==> src/rtl/ntt_sdf_sequencer.sv <==
// Frame sequencer for a radix-2 SDF NTT pipeline: one global timer drives
// per-stage butterfly select and twiddle addresses, plus output valid/index.
module ntt_sdf_sequencer #(
    parameter int unsigned N         = 8,
    parameter int unsigned STAGE_LAT = 1
) (
    input  logic                              clk,
    input  logic                              rst,
    input  logic                              start_i,
    input  logic                              in_valid_i,
    output logic                              in_ready_o,
    output logic                              pipe_en_o,
    output logic [$clog2(N)-1:0]              bf_sel_o,
    output logic [$clog2(N)*$clog2(N/2)-1:0]  tw_addr_o,
    output logic                              out_valid_o,
    output logic [$clog2(N)-1:0]              out_index_o,
    output logic                              busy_o,
    output logic                              done_o
);

    localparam int unsigned STAGES  = $clog2(N);
    localparam int unsigned AW      = $clog2(N / 2);
    localparam int unsigned L_TOTAL = N - 1 + STAGES * STAGE_LAT;
    localparam int unsigned TW      = $clog2(L_TOTAL + N);
    localparam int unsigned IW      = $clog2(N);

    // Cycle at which stage s sees its first sample: upstream FIFO depths plus multiplier latencies.
    function automatic int unsigned stage_off(input int unsigned s);
        int unsigned o;
        o = 0;
        for (int unsigned k = 0; k < s; k++) begin
            o = o + (N >> (k + 1)) + STAGE_LAT;
        end
        return o;
    endfunction

    typedef enum logic [1:0] {
        IDLE  = 2'd0,
        LOAD  = 2'd1,
        DRAIN = 2'd2,
        DONE  = 2'd3
    } state_t;

    state_t        state_q;
    logic [TW-1:0] t_q;

    // Timer only advances on pipeline-enabled cycles, so input gaps freeze every control output.
    always_ff @(posedge clk) begin
        if (rst) begin
            state_q <= IDLE;
            t_q     <= '0;
        end else begin
            case (state_q)
                IDLE: begin
                    if (start_i) begin
                        state_q <= LOAD;
                        t_q     <= '0;
                    end
                end
                LOAD: begin
                    if (in_valid_i) begin
                        t_q <= t_q + TW'(1);
                        if (t_q == TW'(N - 1)) begin
                            state_q <= DRAIN;
                        end
                    end
                end
                DRAIN: begin
                    t_q <= t_q + TW'(1);
                    if (t_q == TW'(L_TOTAL + N - 1)) begin
                        state_q <= DONE;
                    end
                end
                DONE: begin
                    state_q <= IDLE;
                    t_q     <= '0;
                end
                default: begin
                    state_q <= IDLE;
                    t_q     <= '0;
                end
            endcase
        end
    end

    logic running;
    assign running    = (state_q == LOAD) || (state_q == DRAIN);
    assign in_ready_o = (state_q == LOAD);
    assign pipe_en_o  = ((state_q == LOAD) && in_valid_i) || (state_q == DRAIN);
    assign busy_o     = (state_q != IDLE);
    assign done_o     = (state_q == DONE);

    for (genvar s = 0; s < STAGES; s++) begin : g_stage
        localparam int unsigned OFF = stage_off(s);
        localparam int unsigned D   = N >> (s + 1);
        localparam int unsigned DB  = $clog2(D);

        logic [TW-1:0] c;
        logic          act;
        logic          bf;

        assign c   = t_q - TW'(OFF);
        assign act = running && (t_q >= TW'(OFF)) && (c < TW'(N));
        assign bf  = act && c[DB];
        assign bf_sel_o[s] = bf;

        // (c mod D) << s is exactly DB+s == AW bits wide.
        if (DB > 0) begin : g_tw
            logic [AW-1:0] addr;
            if (s > 0) begin : g_shift
                assign addr = {c[DB-1:0], {s{1'b0}}};
            end else begin : g_noshift
                assign addr = c[DB-1:0];
            end
            assign tw_addr_o[s*AW +: AW] = bf ? addr : '0;
        end else begin : g_tw_zero
            assign tw_addr_o[s*AW +: AW] = '0;
        end
    end

    logic [TW-1:0] oi;
    assign oi          = t_q - TW'(L_TOTAL);
    assign out_valid_o = pipe_en_o && (t_q >= TW'(L_TOTAL)) && (oi < TW'(N));
    assign out_index_o = out_valid_o ? IW'(oi) : '0;

endmodule

==> config.mk <==
export PLATFORM = ihp-sg13g2
export DESIGN_NAME = ntt_sdf_sequencer
export DESIGN_NICKNAME = d
export VERILOG_FILES = /design/src/rtl/ntt_sdf_sequencer.sv
export SDC_FILE = /design/constraint.sdc
export NUM_CORES = 1
export LEC_CHECK = 0
export ABC_AREA = 1
export ABC_CLOCK_PERIOD_IN_PS = 1300
export BUFFER_PORTS_ARGS = -buffer_cell sg13g2_buf_4
export CORE_AREA = 25 25 88 91
export CTS_BUF_LIST = sg13g2_buf_8 sg13g2_buf_16
export DETAILED_ROUTE_END_ITERATION = 6
export DIE_AREA = 0 0 113 116
export PLACE_DENSITY_LB_ADDON = 0.08
export RECOVER_POWER = 25
export SYNTH_ARGS = -nofsm -noshare
export SYNTH_HDL_FRONTEND = slang
export SYNTH_SLANG_ARGS = --single-unit
==> constraint.sdc <==
create_clock -name clk -period 1.3 [get_ports clk]
set_clock_uncertainty 0.05 [all_clocks]
set_input_delay 0 -clock clk [delete_from_list [all_inputs] [get_ports clk]]
set_output_delay 0 -clock clk [all_outputs]
set_load 0.1 [all_outputs]
* After elaboration in Yosys (flattened, before gate mapping)
Cells that the tools add are included.
** Operators by class
- $add $sub $neg :: 4
- $lt $le $gt $ge :: 7
- Equal/unequal tests :: 9
- Multiplexer cells :: 11
- Reduce and logical (&&, ||, !) cells :: 17
** Operators with widths (number)
- 5-bit by 4-bit less-than comparator with 1-bit output, second input constant :: 4
- 5-bit case mux with 4 select lines :: 1
- 2-bit two-way mux :: 6
- 1-bit logical AND :: 11
- 5-bit by 4-bit >= comparator with 1-bit output, second input constant :: 2
- 5-bit two-way mux :: 2
- 5-bit by 4-bit subtractor with 5-bit output, second input constant :: 2
- 2-bit case mux with 4 select lines :: 1
- 2-bit != test, second input constant :: 3
- 5-bit by 1-bit adder with 5-bit output, second input constant :: 1
- 5-bit by 3-bit equality test with 1-bit output, second input constant :: 1
- 5-bit equality test, second input constant :: 1
- 5-bit by 3-bit >= comparator with 1-bit output, second input constant :: 1
- 5-bit by 3-bit subtractor with 5-bit output, second input constant :: 1
- 2-bit equality test, second input constant :: 2
- 4-bit AND reduction :: 1
- 3-bit two-way mux :: 1
- 2-bit by 1-bit equality test with 1-bit output, second input constant :: 1
- 2-bit logical NOT :: 1
- 1-bit logical OR :: 2
- 2-bit by 1-bit != test with 1-bit output, second input constant :: 1
- 2-bit AND reduction :: 1
- 2-bit nonzero test :: 1
** Storage, ports and cells
- Register bits :: 7
- Output and inout port bits :: 17
- Word-level logic and storage cells :: 50

* Longest topological paths before layout
- Depth after elaboration :: 6
- Depth in mapped cells :: 7
- Depth with buffers taken out :: 7

* Least setup slack after synthesis
No wires, ideal clock.
- Path type :: register to output
- Start :: reg state_q[0]
- End :: out out_index_o[2]
- Arrival :: 1.945 ns
- Required time :: 1.250 ns
- Slack :: -0.695 ns
- Stages on the path, launching flop included :: 6
- Cell sequence :: dfrbpq_1 inv_4 nor2_2 a21o_1 nand2_2 a21oi_1
** On the way
- Cells in the longest elaborated chain, start to end :: 6
- Elaborated cells on any way between the ends :: 7
- Classes of those cells :: eq/ne (2); mux (1); reduce/logical (4)
** Ends and longest elaborated chain
- start, declared :: line 44 : state_t state_q;
- start signal, assigned :: line 50 : state_q <= IDLE;
- start signal, assigned :: line 56 : state_q <= LOAD;
- start signal, assigned :: line 64 : state_q <= DRAIN;
- 2-bit by 1-bit equality test with 1-bit output
- via in_ready_o :: line 11 : output logic in_ready_o,
- 1-bit logical AND :: line 89 : assign pipe_en_o = ((state_q == LOAD) && in_valid_i) || (state_q == DRAIN);
- 1-bit logical OR :: line 89
- via pipe_en_o :: line 12 : output logic pipe_en_o,
- 1-bit logical AND (2 in a row) :: line 123 : assign out_valid_o = pipe_en_o && (t_q >= TW'(L_TOTAL)) && (oi < TW'(N));
- 3-bit two-way mux :: line 124 : assign out_index_o = out_valid_o ? IW'(oi) : '0;
- end, declared :: line 16 : output logic [$clog2(N)-1:0] out_index_o,
The timed path passes the listed nets, and every way through them passes these cells.

* Worst setup path after layout
- Start :: reg state_q[1]
- End :: out bf_sel_o[1]
** On the way
- Cells in the longest elaborated chain, start to end :: 5
- Elaborated cells on any way between the ends :: 6
- Classes of those cells :: eq/ne (2); reduce/logical (4)
** Ends and longest elaborated chain
- 2-bit by 1-bit equality test with 1-bit output or 2-bit equality test (tied branches) :: line 87 : assign running = (state_q == LOAD) || (state_q == DRAIN);
- 1-bit logical OR (*) :: line 87
- 1-bit logical AND (*) (2 in a row) :: line 103 : assign act = running && (t_q >= TW'(OFF)) && (c < TW'(N));
- 1-bit logical AND (*) :: line 104 : assign bf = act && c[DB];
- end, declared :: line 13 : output logic [$clog2(N)-1:0] bf_sel_o,
Mark *: on every way between the ends. The rest lies on a longest branch, timed or not.

==> results.tsv <==
stage	metric	value	unit
pwr	p_seq_frac	0.413	
die	taps	0	
logic_synthesis	ys_seq_elements	7	
cells_and_area	antenna_cells	0	
setup_path	ff2ff_setup_slack	0.32	ns
logic_synthesis	synthCells	88	
setup_path	startpoint_type	flop	
placed_design	dp_slack	0.267	ns
clocking	ctsHtreeMaxLevel	1	
logic_synthesis	synth.distinct_cells	23	
die	die_w	113	µm
die	die-area	13100	µm²
setup_path	endpoint_kind	output pin	
die	coreArea	4010	µm²
pwr	cellPowerDensity	591	nW/µm²
timing	drv_fanout	0	
clocking	cts_tree	done	
outcome	outcome	complete, no violations	
drt	detail-route-antenna-nets	0	
die	start_util	0.257	
timing	rsz0062_at_grt	no	
drt	vias_per_cell	4.96	
timing	hold_viol	0	
drt	dr.pass1.iters	3	
grt	antenna_found_initial	0	
grt	grt_pass1_vias	595	
timing	slew_violations	0	
logic_synthesis	syn_area	1030	µm²
clocking	clockRootBuffer	buf_8	
pwr	peakVddDrop	0.00398	V
die	die_h	116	µm
pwr	p_sw	0.279	mW
timing	tightest_slew	0.430	ns
clocking	cts.clk_slew.worst_paths	0.02	ns
run	maxCapViolCount	0	
logic_synthesis	ys_warn_count	1	
cells_and_area	syn_to_final_growth	34.9	%
timing	period_share	0.887	
cells_and_area	mostFrequentLayoutCell	nand2_1	
placed_design	io_buffers	17	
cells_and_area	drive_above_1_share	0.321	
clocking	clk_latency	0.12	ns
die	ios	21	
pwr	leakagePower	166	nW
drt	vias	555	
timing	min_period	1.15	ns
placed_design	gp_congestion	0.504	
logic_synthesis	syn_area_per_cell	11.7	µm²
setup_path	crit_path_start	state_q[1]	
drt	dr_wl_metal4	0	µm
setup_path	worstRegToRegCells	6	
setup_path	reg2reg_from	state_q[1]	
drt	drc	0	
hold_path	min_from	start_i	
timing	setup_ws	0.146	ns
grt	grt_pass1_wl	3.75	mm
hold_path	min_to	state_q[0]	
cells_and_area	final_cell_mix	nand2_1 (16), inv_1 (13), buf_4 (13)	
drt	drtIter0Drc	32	
logic_synthesis	seq_area_frac_synth	0.333	
setup_path	cp_data_arrival_time	1.10	ns
grt	grtUsageTotal	0.0262	
grt	grt_max_degree	8	
timing	maxSlewHeadroom	0.828	
clocking	numCtsBuffers	3	
clocking	cts_buffer_depth	2	
clocking	cts_resized	0	
drt	drt_wl_total	2.32	mm
drt	wl_metal3	1.06	mm
setup_path	worst-path-max-fanout	6	
drt	wl_metal2	1.25	mm
setup_path	worstSetupPathType	flop to output pin	
setup_path	r2r_end	t_q[0]	
hold_path	hold_depth	3	
timing	setup_viol	0	
cells_and_area	nNetsFinal	117	
pwr	pwr-share-clk	0.286	
die	rows	17	
timing	fin_tns_setup	0	ns
pwr	pwr-share-comb	0.301	
clocking	cts.sinks	7	
timing	max_freq	867	MHz
pwr	power	0.821	mW
drt	avgRoutedWirePerCell	20.7	µm
grt	overflow	0	
pwr	p_int	0.542	mW
hold_path	worstHoldPathType	input port to flop	
setup_path	cp_data_required_time	1.25	ns
pwr	p_sw_frac	0.340	
placed_design	dp_hpwl	2.02	mm
synthesized netlist by cell type (all sizes together):
| cell type | count | area share |
|---|---|---|
| nor4 | 1 | 0.011 |
| nand2 | 18 | 0.13 |
| nand4 | 1 | 0.011 |
| xnor2 | 3 | 0.042 |
| nor2b | 1 | 0.0088 |
| and3 | 1 | 0.012 |
| a21o | 1 | 0.012 |
| nor2 | 11 | 0.085 |
| o21ai | 1 | 0.0088 |
| nor3 | 4 | 0.042 |
| tielo | 1 | 0.0071 |
| tiehi | 1 | 0.0071 |
| nand3 | 6 | 0.053 |
| dfrbpq | 7 | 0.33 |
| inv | 16 | 0.095 |
| buf | 6 | 0.042 |
| a21oi | 9 | 0.095 |
critical path: stages (launching register included):
cell and delay (ns):
dfrbpq_1 0.23, inv_2 0.05, nor2_1 0.13, nor2_2 0.13
inv_2 0.05, nand3_1 0.11, a21oi_1 0.10, buf_4 0.18
per-layer routing:
metal | vias to the layer above | GRT usage | part of all wire
Metal1 | 312 | - | -
Metal2 | 243 | 0.0661 | 0.54
Metal3 | 0 | 0.0412 | 0.46
Metal4 | 0 | 0 | 0
Metal5 | - | 0 | 0
state kept, by name, summed over array words and instances, names as in the netlist:
name,cells
t_q,5
state_q,2
layout make-up:
| type | count | area [µm²] |
|---|---|---|
| Timing Repair Buffer | 18 | 234 |
| Fill cell | 292 | 2620 |
| Tie cell | 10 | 72.6 |
| Multi-Input combinational cell | 57 | 562 |
| Clock inverter | 1 | 5.44 |
| Clock buffer | 3 | 70.8 |
| Inverter | 16 | 98.0 |
| Sequential cell | 7 | 345 |
power groups by stage:
stage                     clock network, mW  registers (mW)  logic [mW]
after floorplan                           0           0.338       0.206
after global placement                    0           0.341       0.268
after CTS                             0.240           0.339       0.268
after global routing                  0.250           0.342       0.267
after detailed placement                  0           0.341       0.265
final                                 0.235           0.339       0.247
how the worst max path moves through the flow:
| stage | end | slack, ns |
|---|---|---|
| global route | bf_sel_o[1] | 0.08 |
| global placement | bf_sel_o[1] | 0.28 |
| finish | bf_sel_o[1] | 0.15 |
| floorplan | out_index_o[2] | -0.25 |
| detailed placement | bf_sel_o[1] | 0.27 |
| CTS | bf_sel_o[1] | 0.13 |
per-stage QoR:
step / hold slack, ns / cell area, µm² / utilization / std cells
global placement: 0.102 / 1320 / 0.330 / 107
finish: 0.0591 / 1390 / 0.346 / 112
detailed placement: 0.105 / 1320 / 0.330 / 107
floorplan: 0.00272 / 1130 / - / 96
CTS: 0.0626 / 1420 / 0.353 / 112
global route: 0.0787 / 1390 / 0.346 / 112
cells by family (layout without fill, tap and decap cells):
logic type / Yosys count / count (layout) / synth area share
AND/OR/NAND/NOR: 43 / 43 / 0.356
buffers and inverters: 22 / 38 / 0.138
AO/OA/AOI/OAI: 11 / 11 / 0.116
flip-flops: 7 / 7 / 0.333
XOR/XNOR: 3 / 3 / 0.0423
other: 2 / 10 / 0.0141
what timing repair did:
item                       4_1_cts  5_1_grt
hold endpoints to repair         2        0
hold buffers                     1        0
setup buffers                    0        0
setup endpoints to repair        0        0
(Power assumes the default switching activity.)
